### src/rtl/grid_sequencer.sv
// Sequences grid generation attempts: reset, settle, start, wait, retrying with new seeds.
// Optional per-attempt watchdog enabled by defining GRID_SEQUENCER_TIMEOUT_EN.
module grid_sequencer #(
    parameter int unsigned LFSR_WIDTH     = 8,
    parameter int unsigned MAX_TRIES      = 16,
    parameter int unsigned SETTLE_CYCLES  = 28,
    parameter int unsigned TIMEOUT_CYCLES = 65535
) (
    input  logic                  clock,
    input  logic                  reset,
    input  logic                  req,
    output logic                  req_ready,
    input  logic [LFSR_WIDTH-1:0] seed_init,
    output logic                  grid_reset,
    output logic                  grid_rq_start,
    output logic [LFSR_WIDTH-1:0] grid_seed,
    input  logic                  grid_done,
    input  logic                  grid_success,
    output logic                  busy,
    output logic                  done,
    output logic                  success,
    output logic [7:0]            tries,
    output logic                  timed_out
);

    localparam int unsigned SettleW = $clog2(SETTLE_CYCLES + 1);

    if (MAX_TRIES < 1 || MAX_TRIES > 255 || SETTLE_CYCLES == 0 || TIMEOUT_CYCLES == 0) begin : g_bad
        $error("grid_sequencer: parameter out of range");
    end

    typedef enum logic [2:0] {StIdle, StGrst, StSettle, StStart, StWait, StReport} state_e;

    state_e                  state_q, state_d;
    logic [LFSR_WIDTH-1:0]   seed_q, seed_d, seed_inc;
    logic [7:0]              tries_q, tries_d;
    logic                    success_q, success_d;
    logic [SettleW-1:0]      settle_q, settle_d;
    logic                    settle_last, last_try, timeout_hit, attempt_fail, accept;

    assign accept       = (state_q == StIdle) && req;
    assign settle_last  = (settle_q == SettleW'(SETTLE_CYCLES - 1));
    assign last_try     = (tries_q >= 8'(MAX_TRIES));
    assign attempt_fail = (state_q == StWait) && ((grid_done && !grid_success) || timeout_hit);
    assign seed_inc     = seed_q + 1'b1;

`ifdef GRID_SEQUENCER_TIMEOUT_EN
    localparam int unsigned WaitW = $clog2(TIMEOUT_CYCLES + 1);

    logic [WaitW-1:0] wait_q, wait_d;
    logic             timed_out_q, timed_out_d;

    // A completion in the same cycle as expiry wins over the watchdog.
    assign timeout_hit = (state_q == StWait) && !grid_done &&
                         (wait_q == WaitW'(TIMEOUT_CYCLES - 1));

    always_comb begin
        wait_d      = (state_q == StWait) ? wait_q + 1'b1 : '0;
        timed_out_d = timed_out_q;
        if (accept) timed_out_d = 1'b0;
        if (timeout_hit) timed_out_d = 1'b1;
    end

    always_ff @(posedge clock) begin
        if (reset) begin
            wait_q      <= '0;
            timed_out_q <= 1'b0;
        end else begin
            wait_q      <= wait_d;
            timed_out_q <= timed_out_d;
        end
    end

    assign timed_out = timed_out_q;
`else
    assign timeout_hit = 1'b0;
    assign timed_out   = 1'b0;
`endif

    // State register
    always_ff @(posedge clock) begin
        if (reset) state_q <= StIdle;
        else       state_q <= state_d;
    end

    // Next-state logic
    always_comb begin
        state_d = state_q;
        unique case (state_q)
            StIdle:   if (req) state_d = StGrst;
            StGrst:   state_d = StSettle;
            StSettle: if (settle_last) state_d = StStart;
            StStart:  state_d = StWait;
            StWait: begin
                if (grid_done && grid_success) state_d = StReport;
                else if (attempt_fail)         state_d = last_try ? StReport : StGrst;
            end
            StReport: state_d = StIdle;
            default:  state_d = StIdle;
        endcase
    end

    // Output logic; reset gates the pulses so an abandoned attempt never reports.
    always_comb begin
        req_ready     = (state_q == StIdle);
        busy          = (state_q != StIdle);
        grid_reset    = reset || (state_q == StGrst);
        grid_rq_start = !reset && (state_q == StStart);
        done          = !reset && (state_q == StReport);
    end

    always_comb begin
        seed_d    = seed_q;
        tries_d   = tries_q;
        success_d = success_q;
        settle_d  = (state_q == StSettle) ? settle_q + 1'b1 : '0;
        if (accept) begin
            seed_d    = (seed_init == '0) ? LFSR_WIDTH'(1) : seed_init;
            tries_d   = '0;
            success_d = 1'b0;
        end
        if (state_q == StGrst) tries_d = tries_q + 8'd1;
        if (state_q == StWait && grid_done && grid_success) success_d = 1'b1;
        // Seed zero is a stuck LFSR state, so the wrap skips it.
        if (attempt_fail && !last_try) seed_d = (seed_inc == '0) ? LFSR_WIDTH'(1) : seed_inc;
    end

    always_ff @(posedge clock) begin
        if (reset) begin
            seed_q    <= LFSR_WIDTH'(1);
            tries_q   <= '0;
            success_q <= 1'b0;
            settle_q  <= '0;
        end else begin
            seed_q    <= seed_d;
            tries_q   <= tries_d;
            success_q <= success_d;
            settle_q  <= settle_d;
        end
    end

    assign grid_seed = seed_q;
    assign tries     = tries_q;
    assign success   = success_q;

endmodule

### config.mk
export PLATFORM = ihp-sg13g2
export DESIGN_NAME = grid_sequencer
export DESIGN_NICKNAME = d
export VERILOG_FILES = /design/src/rtl/grid_sequencer.sv
export SDC_FILE = /design/constraint.sdc
export NUM_CORES = 1
export LEC_CHECK = 0
export ABC_AREA = 1
export BUFFER_PORTS_ARGS = -buffer_cell sg13g2_buf_2
export CAP_MARGIN = 20
export CORE_MARGIN = 22
export CORE_UTILIZATION = 35
export CTS_CLUSTER_DIAMETER = 120
export DETAILED_ROUTE_END_ITERATION = 16
export PLACE_DENSITY = 0.59
export SLEW_MARGIN = 20
export SYNTH_ARGS = -nofsm -noshare
export SYNTH_HDL_FRONTEND = slang
export SYNTH_SLANG_ARGS = --single-unit
export TNS_END_PERCENT = 10
### constraint.sdc
create_clock -name clock -period 1 [get_ports clock]
set_input_delay 0.25 -clock clock [delete_from_list [all_inputs] [get_ports clock]]
set_output_delay 0.25 -clock clock [all_outputs]
set_load 0.1 [all_outputs]
### ihp-sg13g2_excerpts/config.mk
# Excerpt of ihp-sg13g2/config.mk
# The design's config.mk overrides what is set with ?=.
export DONT_USE_CELLS += \
sg13g2_lgcp_1 \
sg13g2_sighold \
sg13g2_slgcp_1 \
sg13g2_dfrbp_2
export MIN_ROUTING_LAYER    ?= Metal2
export MAX_ROUTING_LAYER    ?= Metal5
### ihp-sg13g2_excerpts/tech.lef
# Excerpt of ihp-sg13g2/lef/sg13g2_tech.lef
LAYER Metal2
  TYPE ROUTING ;
  DIRECTION VERTICAL ;
  PITCH 0.48 ;
  WIDTH 0.20 ;
END Metal2
LAYER Metal3
  TYPE ROUTING ;
  DIRECTION HORIZONTAL ;
  PITCH 0.42 ;
  WIDTH 0.20 ;
END Metal3
LAYER Metal4
  TYPE ROUTING ;
  DIRECTION VERTICAL ;
  PITCH 0.48 ;
  WIDTH 0.20 ;
END Metal4
LAYER Metal5
  TYPE ROUTING ;
  DIRECTION HORIZONTAL ;
  PITCH 0.42 ;
  WIDTH 0.20 ;
END Metal5
# Excerpt of ihp-sg13g2/lef/sg13g2_stdcell.lef
SITE CoreSite
  CLASS CORE ;
  SIZE 0.48 BY 3.78 ;
END CoreSite
### ihp-sg13g2_excerpts/setRC.tcl
# Excerpt of ihp-sg13g2/setRC.tcl
# Resistance in kohm and capacitance in pF, per um of wire. Final timing uses extracted values instead.
set_layer_rc -layer Metal2 -resistance 2.53519E-03 -capacitance 1.69121E-04
set_layer_rc -layer Metal3 -resistance 1.54329E-03 -capacitance 1.82832E-04
set_layer_rc -layer Metal4 -resistance 6.31424E-04 -capacitance 1.66454E-04
set_layer_rc -layer Metal5 -resistance 6.84051E-04 -capacitance 8.57431E-05
set_wire_rc -signal -resistance 2.07259E-03 -capacitance 1.73072E-04
set_wire_rc -clock -resistance 2.48603E-03 -capacitance 1.44812E-04
### ihp-sg13g2_excerpts/cells.lib
/* An excerpt, not the whole library; the values are those that the flow read. It holds, for a
   selection of cell families, the type with the most total area after synthesis (run 1). It also
   covers part of the worst setup path after synthesis (run 1). Some of that path's arcs have their
   delay table, with only the index points near the path's slews and loads. Other cells, attributes
   and tables are omitted. */
/* ihp-sg13g2/lib/sg13g2_stdcell_typ_1p20V_25C.lib */
library (sg13g2_stdcell_typ_1p20V_25C) {
  delay_model : table_lookup;
  capacitive_load_unit (1,pf);
  leakage_power_unit : "1pW";
  time_unit : "1ns";
  voltage_unit : "1V";
  nom_temperature : 25;
  nom_voltage : 1.2;
  operating_conditions (sg13g2_stdcell_typ_1p20V_25C) {
    process : 1;
    temperature : 25;
    voltage : 1.2;
  }
  lu_table_template (TIMING_DELAY_7x7ds1) {
    variable_1 : input_net_transition;
    variable_2 : total_output_net_capacitance;
  }
  cell (sg13g2_a21oi_1) {
    area : 9.072;
    cell_leakage_power : 114.477;
    pin (Y) {
      direction : "output";
      function : "!((A1*A2)+B1)";
    }
    pin (A1) {
      direction : "input";
      capacitance : 0.00301392;
    }
    pin (A2) {
      direction : "input";
      capacitance : 0.00304949;
    }
    pin (B1) {
      direction : "input";
      capacitance : 0.00287829;
    }
  }
  cell (sg13g2_dfrbpq_1) {
    area : 48.9888;
    cell_leakage_power : 510.516;
    pin (Q) {
      direction : "output";
      function : "IQ";
      timing () {
        related_pin : "CLK";
        timing_sense : non_unate;
        timing_type : rising_edge;
        cell_rise (TIMING_DELAY_7x7ds1) {
          index_1 ("0.0186, 0.0966");
          index_2 ("0.001, 0.0234, 0.039");
          values ( \
            "0.156312, 0.221556, 0.264872", \
            "0.193883, 0.259702, 0.303134" \
          );
        }
      }
    }
    pin (CLK) {
      direction : "input";
      capacitance : 0.00276968;
    }
    pin (D) {
      direction : "input";
      capacitance : 0.00141962;
    }
    pin (RESET_B) {
      direction : "input";
      capacitance : 0.00508666;
    }
    ff (IQ,IQN) {
      clear : "RESET_B'";
      clocked_on : "CLK";
      next_state : "D";
    }
  }
  cell (sg13g2_inv_8) {
    area : 18.144;
    pin (Y) {
      direction : "output";
      function : "!(A)";
      timing () {
        related_pin : "A";
        timing_sense : negative_unate;
        timing_type : combinational;
        cell_fall (TIMING_DELAY_7x7ds1) {
          index_1 ("0.0186, 0.0966, 0.174");
          index_2 ("0.001, 0.1872, 0.312");
          values ( \
            "0.0159371, 0.0723144, 0.107146", \
            "0.0310848, 0.117886, 0.155919", \
            "0.0387197, 0.151832, 0.196554" \
          );
        }
      }
    }
    pin (A) {
      direction : "input";
      capacitance : 0.0224507;
    }
  }
  cell (sg13g2_nand2_1) {
    area : 7.2576;
    cell_leakage_power : 81.2456;
    pin (Y) {
      direction : "output";
      function : "!(A*B)";
    }
    pin (A) {
      direction : "input";
      capacitance : 0.00288593;
    }
    pin (B) {
      direction : "input";
      capacitance : 0.00297812;
    }
  }
  cell (sg13g2_nor2_1) {
    area : 7.2576;
    cell_leakage_power : 82.9235;
    pin (Y) {
      direction : "output";
      function : "!(A+B)";
    }
    pin (A) {
      direction : "input";
      capacitance : 0.00304068;
    }
    pin (B) {
      direction : "input";
      capacitance : 0.00291906;
    }
  }
  cell (sg13g2_nor4_1) {
    area : 10.8864;
    pin (Y) {
      direction : "output";
      function : "!(A+B+C+D)";
      timing () {
        related_pin : "C";
        timing_sense : negative_unate;
        timing_type : combinational;
        cell_rise (TIMING_DELAY_7x7ds1) {
          index_1 ("0.0186, 0.0966, 0.174");
          index_2 ("0.0648, 0.108, 0.18");
          values ( \
            "0.850522, 1.35733, 2.20188", \
            "0.877756, 1.38513, 2.22972", \
            "0.902999, 1.41077, 2.25563" \
          );
        }
      }
    }
    pin (A) {
      direction : "input";
      capacitance : 0.00298675;
    }
    pin (B) {
      direction : "input";
      capacitance : 0.003003;
    }
    pin (C) {
      direction : "input";
      capacitance : 0.00297233;
    }
    pin (D) {
      direction : "input";
      capacitance : 0.00283259;
    }
  }
  cell (sg13g2_o21ai_1) {
    area : 9.072;
    cell_leakage_power : 126.64;
    pin (Y) {
      direction : "output";
      function : "!((A1+A2)*B1)";
    }
    pin (A1) {
      direction : "input";
      capacitance : 0.00337155;
    }
    pin (A2) {
      direction : "input";
      capacitance : 0.0033406;
    }
    pin (B1) {
      direction : "input";
      capacitance : 0.00320963;
    }
  }
}
== Word-level counts from Yosys, hierarchy flattened ==
Cells that the tools add are included.

* Register bits after elaboration: 25
* Bits of input ports: 13
* Logic and storage cells: 55

* Add/sub/neg operators: 3
* Order comparisons: 1
* Equal/unequal tests: 9
* Muxes and demuxes: 14
* Bitwise logic cells: 1
* Reductions and logical operators: 22

{| class="wikitable"
|+ Operator list
! kind !! number
|-
| $mux W8 || 6
|-
| $add A8 B1 Y8 const B || 2
|-
| $logic_not A8 Y1 || 2
|-
| $mux W3 || 5
|-
| $pmux W3 S5 || 1
|-
| $logic_and A1 B1 Y1 || 9
|-
| $ge A8 B5 Y1 const B || 1
|-
| $eq A3 B2 Y1 const B || 2
|-
| $eq A3 B3 Y1 const B || 2
|-
| $reduce_bool A2 Y1 || 3
|-
| $add A5 B1 Y5 const B || 1
|-
| $eq A5 B5 Y1 const B || 1
|-
| $ne A2 B2 Y1 const B || 2
|-
| $eq A3 B1 Y1 const B || 1
|-
| $logic_not A1 Y1 || 3
|-
| $logic_not A3 Y1 || 1
|-
| $ne A3 B3 Y1 const B || 1
|-
| $reduce_and A3 Y1 || 1
|-
| $reduce_bool A3 Y1 || 1
|-
| $mux W1 || 2
|-
| $reduce_or A2 Y1 || 1
|-
| $logic_or A1 B1 Y1 || 1
|-
| $not A1 Y1 || 1
|}

== Logic depth before layout (Yosys ltp) ==
Gate-level depths: netlist (run 1).

* Word-level depth: 6
* Gate-level depth with buffers: 8
* Mapped depth without buffers: 8

== Worst setup path before layout (run 1) ==
No wires, ideal clock.

* Kind: register to output
* Start: register state_q[2]
* End: output done
* Arrival time: 1.565 ns
* Slack: -0.815 ns
* Stages on the path, launching flop included: 3
* Path buffers: 0
* Path through: dfrbpq_1 -> inv_8 -> nor4_1

* Cells in the longest elaborated chain, start to end: 2

{| class="wikitable"
|+ Ends and longest elaborated chain
! element !! line !! RTL
|-
| start, declared || 34 || <nowiki>state_e state_q, state_d;</nowiki>
|-
| start signal, assigned || 82 || <nowiki>if (reset) state_q <= StIdle;</nowiki>
|-
| start signal, assigned || 83 || <nowiki>else state_q <= state_d;</nowiki>
|-
| $eq A3 B3 Y1 || 109 || <nowiki>done = !reset && (state_q == StReport);</nowiki>
|-
| $logic_and A1 B1 Y1 || 109 ||
|-
| end, declared || 20 || <nowiki>output logic done,</nowiki>
|}

No other way between the ends.

== Worst setup path in the final report (run 1) ==
* Start: register state_q[0]
* End: output grid_rq_start

* Cells in the longest elaborated chain, start to end: 2

{| class="wikitable"
|+ Ends and longest elaborated chain
! element !! line !! RTL
|-
| $eq A3 B2 Y1 || 108 || <nowiki>grid_rq_start = !reset && (state_q == StStart);</nowiki>
|-
| $logic_and A1 B1 Y1 || 108 ||
|-
| end, declared || 15 || <nowiki>output logic grid_rq_start,</nowiki>
|}

No other way between the ends.

== Use of the excerpt's cells after synthesis (run 1) ==
{| class="wikitable"
|+ Instances and area
! cell type !! number !! total area (µm²)
|-
| dfrbpq_1 || 25 || 1224.7
|-
| nand2_1 || 35 || 254.0
|-
| a21oi_1 || 17 || 154.2
|-
| nor2_1 || 17 || 123.4
|-
| o21ai_1 || 12 || 108.9
|-
| nor4_1 || 2 || 21.8
|-
| inv_8 || 1 || 18.1
|-
| types not in the excerpt (21) || 80 || 723.8
|-
| all cells || 189 || 2628.9
|}

== Cell delays on the worst setup path before layout (run 1) ==
No wires, ideal clock.

* Kind: register to output
* Launch clock arrival: 0.0000 ns

{| class="wikitable"
|+ Arc by arc
! cell type !! arc !! edges !! input slew (ns) !! load (pF) !! cell delay (ns) !! arrival at the output (ns)
|-
| dfrbpq_1 || CLK to Q || rise to rise || 0.0000 || 0.0375 || 0.2515 || 0.2515
|-
| inv_8 || A to Y || rise to fall || 0.1595 || 0.0141 || 0.0449 || 0.2965
|-
| nor4_1 || C to Y || fall to rise || 0.0326 || 0.1000 || 1.2685 || 1.5649
|}

* Arrival time: 1.5649 ns
* Required time: 0.7500 ns
* Slack: -0.8149 ns

==> flow_metrics.py, run 1 <==
metrics = {
    "synthesis": {
        "syn_inst": 189,
        "synthMostInstantiatedCell": "sg13g2_nand2_1",
        "synth_ff_type": "sg13g2_dfrbpq_1",
        "postSynthRegisterBits": 25,
        "synth.cell_area_um2": 2630,
        "yosys_warnings": 1,
        "ys_types": 28,
        "synth_seq_area_share_pct": 46.6,
        "synthTopCellsByArea": "sg13g2_dfrbpq_1, sg13g2_nand2_1, sg13g2_a21oi_1",
        "synth.cells.most_frequent": "sg13g2_nand2_1, sg13g2_dfrbpq_1, sg13g2_inv_1",
        "syn_avg_cell_area_um2": 13.9,
        "yosys.area.top_type_share_pct": 46.6,
        "netlist.top_cell.by_area": "sg13g2_dfrbpq_1",
    },
    "cts": {
        "cts-htree-levels": 2,
        "root_buffer": "sg13g2_buf_4",
        "cts_buffer_depth": 2,
        "clock_tree_from_tritoncts": "built",
        "cts.clk_slew.worst_paths_ns": 0.05,
        "clk_latency_ns": 0.20,
        "cts_bufs_inserted": 5,
        "clk_sinks": 25,
    },
    "sta": {
        "finalCriticalPeriod_ns": 1.12,
        "timing.max_slew.rel_slack_pct": 91.2,
        "hold_ws_ns": 0.227,
        "final-max-slew-violation-count": 0,
        "fmax_mhz": 891,
        "fin_skew_ns": 0.00691,
        "final.period_utilization_pct": 112,
        "layout_setup_ws_ns": -0.122,
        "setup_repair_after_global_routing_missed_its_margin": "yes",
        "fanout_violations": 0,
        "max_slew.worst_pin.slew_ns": 0.222,
        "timing.final.hold_violations": 0,
        "setup_viol_count_final": 8,
    },
    "power_and_ir_drop": {
        "power_density_nw_per_um2": 728,
        "leakagePower_nw": 237,
        "post_route_total_power_mw": 2.69,
        "ir_drop_uv": 18100,
    },
    "placed_design": {
        "place.gp.congestion": 0.496,
        "post-dp-hpwl_um": 4450,
        "placedInstanceArea_um2": 3410,
        "io_buffers": 34,
        "dpl_worst_slack_ns": -0.0147,
    },
    "floorplan": {
        "fp.dieH_um": 131,
        "cell_rows": 22,
        "num_io_pins": 36,
        "placeableCoreArea_um2": 7190,
        "fp.dieArea_um2": 17100,
        "die-width_um": 131,
        "tapcells": 0,
        "initial_core_util_pct": 36.6,
    },
    "layout": {
        "drive_gt1_share_pct": 27.1,
        "syn2layout_area_growth_pct": 40.6,
        "final.fill_count": 439,
        "core_utilization_of_the_finished_layout_pct": 51.4,
        "layout.nets": 296,
        "design_area_um2": 3700,
        "n_antenna_cell": 0,
    },
    "worst_setup_path": {
        "worst-endpoint-required_ns": 0.75,
        "total_buffers_and_inverters_traversed_by_the_critical_path": 3,
        "worst_setup_path_end_kind": "output pin",
        "timing.critical_path.arrival_ns": 0.87,
        "crit-reg2reg-launch": "state_q[0]$_SDFFE_PP0P_",
        "timing.critical_path.slowest_cell_delay_ns": 0.21,
        "critPathSlowestCell": "sg13g2_dfrbpq_2",
        "path_class": "reg -> out",
        "largest_delay_contributor_family_on_the_critical_path": "buffers and inverters",
        "r2r_cells": 11,
        "worstPathCellList": "buf_8 -> nand3_1 -> buf_1 -> nor2_2 -> buf_16",
        "worst-path-max-fanout": 3,
        "rr_endpoint": "state_q[2]$_SDFFE_PP0P_",
        "r2r_slack_ns": -0.06,
        "startpoint_type": "register",
    },
    "global_route": {
        "grt_max_degree": 9,
        "grt_first_pass_wirelength_um": 9090,
        "via_count_of_the_first_global_routing_pass": 1474,
        "antenna_found_initial": 0,
        "grt.overflow.total": 0,
        "grt_util_all_layers_pct": 4.73,
    },
    "worst_hold_path": {
        "timing.hold.worst.class": "in -> reg",
        "min_delay_path_depth": 2,
        "holdCritStartpoint": "reset",
        "min_to": "tries[3]$_SDFFE_PP0P_",
    },
    "routing": {
        "drt-wirelength-per-cell_um": 19.6,
        "maxUsedRoutingLayer": "Metal4",
        "dr.first_iter.drc_count": 73,
        "route.detailed.vias_per_inst": 5.15,
        "detail_route.wirelength_um": 5580,
        "num_vias": 1462,
        "drc_errors": 0,
        "detailroute.wirelength.metal3_um": 2380,
        "routedLengthmetal2_um": 3090,
        "dr.pass1.iters": 7,
        "wl_metal4_um": 103,
        "final_ant_viol_nets": 0,
    },
    "status": {
        "outcome": "finished with violations",
        "violations": "setup timing",
    },
    "flow_run": {
        "max_cap_viol_count": 0,
    },
}
[worst max path at each step]
| stage | start | to | slack, ns | cells after the start |
|---|---|---|---|---|
| 4_1_cts | state_q[0]$_SDFFE_PP0P_ | done | -0.10 | 3 |
| 5_1_grt | state_q[0]$_SDFFE_PP0P_ | state_q[2]$_SDFFE_PP0P_ | -0.19 | 11 |
| 2_1_floorplan | grid_seed[2]$_SDFFE_PP0P_ | grid_seed[7]$_SDFFE_PP0P_ | -0.25 | 6 |
| 6_report | state_q[0]$_SDFFE_PP0P_ | grid_rq_start | -0.12 | 5 |
| 3_3_place_gp | state_q[2]$_SDFFE_PP0P_ | tries[7]$_SDFFE_PP0P_ | -0.0009 | 6 |
| 3_5_place_dp | state_q[2]$_SDFFE_PP0P_ | tries[7]$_SDFFE_PP0P_ | -0.01 | 6 |
[flip-flops by register name (all words and copies together) (netlist names)]
register / cells
grid_seed: 8
settle_q: 5
state_q: 3
success: 1
tries: 8
[where the power goes]
group | total (mW) | switching [mW] | internal (mW)
Sequential | 1.48 | 0.0415 | 1.44
Clock | 0.419 | 0.224 | 0.194
Combinational | 0.790 | 0.519 | 0.271
[worst register-to-register path, stage delays in order (launching register included)]
cell	delay (ns)
sg13g2_dfrbpq_2	0.21
sg13g2_buf_8	0.07
sg13g2_nand3_1	0.09
sg13g2_buf_1	0.08
sg13g2_buf_1	0.06
sg13g2_buf_1	0.06
sg13g2_buf_1	0.06
sg13g2_buf_1	0.06
sg13g2_buf_1	0.06
sg13g2_nand3_1	0.04
sg13g2_nand2_1	0.06
sg13g2_a21oi_1	0.08
[layout by cell type (no fill, tap or decap), types with 2 or more instances in the layout]
cell,Yosys,final
sg13g2_xnor2_1,2,2
sg13g2_buf_16,0,3
sg13g2_tiehi,1,25
sg13g2_nor2_1,17,16
sg13g2_a22oi_1,5,5
sg13g2_buf_4,0,10
sg13g2_nor2_2,4,5
sg13g2_buf_1,2,25
sg13g2_nor3_1,8,7
sg13g2_nor2b_1,6,6
sg13g2_inv_4,2,2
sg13g2_dfrbpq_1,25,17
sg13g2_inv_2,2,3
sg13g2_nand2_1,35,33
sg13g2_nand3_1,13,13
sg13g2_a21oi_1,17,17
sg13g2_inv_1,19,21
sg13g2_buf_8,0,6
sg13g2_nand2b_1,3,2
sg13g2_dfrbpq_2,0,8
sg13g2_o21ai_1,12,12
sg13g2_buf_2,0,26
sg13g2_nor3_2,2,3
sg13g2_nand2_2,4,6
[per-layer routing]
layer	vias to the layer above	GRT usage, %
Metal4	0	0
Metal5	-	0
Metal2	628	12.2
Metal3	29	7.31
Metal1	805	-
[metrics by stage]
step / TNS [ns] / std cells
after floorplan: -3.63 / 213
after global placement: -0.000889 / 265
after detailed placement: -0.0147 / 265
after CTS: -0.523 / 281
after global routing: -1.69 / 284
final: -0.571 / 284
[layout make-up]
class / count / area (um^2) / area share [%]
multi-input combinational: 136 / 1250 / 33.9
sequential: 25 / 1240 / 33.5
timing repair buffer: 65 / 767 / 20.8
tie: 26 / 189 / 5.11
inverter: 24 / 160 / 4.32
clock buffer: 5 / 72.6 / 1.96
clock inverter: 3 / 16.3 / 0.442
[kinds of logic after synthesis]
group,Yosys count,synth area share [%]
AOI/OAI and AO/OA,36,13.2
and+or+nand+nor,97,31.5
buffers and inverters,26,6.56
xor gates and xnor gates,3,1.66
DFF,25,46.6
other,2,0.552
[repair_timing]
item,in CTS,in global routing
gates cloned,0,0
setup buffers,8,3
hold buffers,0,0
endpoints found under the setup margin,10,26
pin swaps,4,8
resized for setup,10,12
No activity file was read; power rests on OpenSTA's default activity.
==> run 2, diff against run 1 <==
Settings changed: RECOVER_POWER set to 100.
==> flow_metrics.py, run 2 (synthesis results as in run 1) <==
metrics = {
    "floorplan": {
        "initial_core_util_pct": 36.6,
        "fp.dieH_um": 131,
        "placeableCoreArea_um2": 7190,
        "cell_rows": 22,
        "num_io_pins": 36,
        "die-width_um": 131,
        "tapcells": 0,
        "fp.dieArea_um2": 17100,
    },
    "sta": {
        "max_slew.worst_pin.slew_ns": 0.222,
        "fmax_mhz": 890,
        "finalCriticalPeriod_ns": 1.12,
        "layout_setup_ws_ns": -0.123,
        "final.period_utilization_pct": 112,
        "setup_viol_count_final": 15,
        "fanout_violations": 0,
        "timing.max_slew.rel_slack_pct": 91.2,
        "final-max-slew-violation-count": 0,
        "timing.final.hold_violations": 0,
        "setup_repair_after_global_routing_missed_its_margin": "yes",
        "fin_skew_ns": 0.00646,
    },
    "power_and_ir_drop": {
        "power_density_nw_per_um2": 728,
        "ir_drop_uv": 18100,
        "post_route_total_power_mw": 2.68,
        "leakagePower_nw": 237,
    },
    "routing": {
        "dr.first_iter.drc_count": 82,
        "wl_metal4_um": 174,
        "dr.pass1.iters": 6,
        "route.detailed.vias_per_inst": 5.15,
        "num_vias": 1463,
        "detailroute.wirelength.metal3_um": 2400,
        "drc_errors": 0,
        "detail_route.wirelength_um": 5550,
        "routedLengthmetal2_um": 2970,
        "final_ant_viol_nets": 0,
        "drt-wirelength-per-cell_um": 19.5,
    },
    "worst_setup_path": {
        "worst-endpoint-required_ns": 0.75,
        "largest_delay_contributor_family_on_the_critical_path": "buffers and inverters",
        "worstPathCellList": "buf_8 -> nand3_1 -> buf_1 -> nor2_2 -> buf_16",
        "path_class": "reg -> out",
        "timing.critical_path.arrival_ns": 0.87,
        "total_buffers_and_inverters_traversed_by_the_critical_path": 3,
        "startpoint_type": "register",
        "timing.critical_path.slowest_cell_delay_ns": 0.21,
        "critPathSlowestCell": "sg13g2_dfrbpq_2",
        "worst_setup_path_end_kind": "output pin",
        "worst-path-max-fanout": 3,
    },
    "placed_design": {
        "post-dp-hpwl_um": 4450,
        "dpl_worst_slack_ns": -0.0147,
        "place.gp.congestion": 0.496,
        "io_buffers": 34,
    },
    "cts": {
        "clock_tree_from_tritoncts": "built",
        "clk_latency_ns": 0.20,
        "clk_sinks": 25,
        "cts_bufs_inserted": 5,
        "root_buffer": "sg13g2_buf_4",
        "cts-htree-levels": 2,
        "cts.clk_slew.worst_paths_ns": 0.05,
        "cts_buffer_depth": 2,
        "ctsHoldBuffers": 0,
    },
    "layout": {
        "n_antenna_cell": 0,
        "layout.nets": 296,
        "syn2layout_area_growth_pct": 40.1,
        "drive_gt1_share_pct": 25.7,
        "final_cell_mix": "sg13g2_nand2_1, sg13g2_buf_2, sg13g2_tiehi, sg13g2_buf_1, sg13g2_inv_1",
        "leading_cell_type_in_the_layout_fill_and_taps_excluded": "sg13g2_nand2_1",
    },
    "global_route": {
        "grt_util_all_layers_pct": 4.73,
        "via_count_of_the_first_global_routing_pass": 1474,
        "grt_first_pass_wirelength_um": 9090,
        "grt.overflow.total": 0,
        "antenna_found_initial": 0,
        "grt_max_degree": 9,
    },
    "flow_run": {
        "max_cap_viol_count": 0,
    },
    "status": {
        "violations": "setup timing",
        "outcome": "finished with violations",
    },
    "worst_hold_path": {
        "timing.hold.worst.class": "in -> reg",
    },
}
-- run 2: timing repair --
action                     4_1_cts  5_1_grt
gates cloned                     0        0
gates resized for setup         10       12
pin swaps                        4        8
setup endpoints to repair       10       26
setup buffers                    8        3
-- run 2: worst reg2reg max path, stage by stage, from the launching register on --
cell and delay (ns):
sg13g2_dfrbpq_2 0.21, sg13g2_buf_8 0.07, sg13g2_nand3_1 0.09, sg13g2_buf_1 0.09
sg13g2_buf_1 0.06, sg13g2_buf_1 0.06, sg13g2_buf_1 0.06, sg13g2_buf_1 0.06
sg13g2_buf_1 0.06, sg13g2_nand3_1 0.04, sg13g2_nand2_1 0.06, sg13g2_a21oi_1 0.08
-- run 2: final timing paths --
| path | from | to | slack [ns] | depth (start not counted) |
|---|---|---|---|---|
| worst max-delay path | state_q[0]$_SDFFE_PP0P_ | grid_rq_start | -0.12 | 5 |
| worst min-delay path | reset | tries[3]$_SDFFE_PP0P_ | 0.22 | 2 |
| worst max register to register | state_q[0]$_SDFFE_PP0P_ | state_q[2]$_SDFFE_PP0P_ | -0.07 | 11 |
| worst min register to register | settle_q[0]$_SDFF_PP0_ | settle_q[0]$_SDFF_PP0_ | 0.27 | 1 |
-- run 2: per-stage QoR --
step,TNS (ns),hold slack (ns),util [%],area [um^2],instances
floorplan,-3.63,0.246,-,2830,213
global placement,-0.000889,0.262,47.5,3410,265
detailed placement,-0.0147,0.260,47.5,3410,265
CTS,-0.523,0.214,50.1,3600,281
global route,-2.79,0.225,51.3,3680,284
finish,-0.773,0.220,51.3,3680,284
-- run 2: power by group --
group	switching, mW	internal (mW)	total (mW)
registers	0.0416	1.44	1.48
clock network	0.225	0.194	0.419
logic	0.515	0.268	0.783
total	0.781	1.90	2.68
-- run 2: area by class of cell --
type,count,area [um^2]
Sequential cell,25,1240
Clock buffer,5,72.6
Inverter,24,160
Timing Repair Buffer,65,767
Clock inverter,3,16.3
Fill cell,441,3500
Tie cell,26,189
Multi-Input combinational cell,136,1240
-- run 2: routing by layer --
| layer | vias to the layer above | part of all wire, % | GRT usage (%) |
|---|---|---|---|
| Metal1 | 806 | - | - |
| Metal2 | 620 | 54 | 12.2 |
| Metal3 | 37 | 43 | 7.31 |
| Metal4 | 0 | 3.1 | 0 |
| Metal5 | - | 0 | 0 |
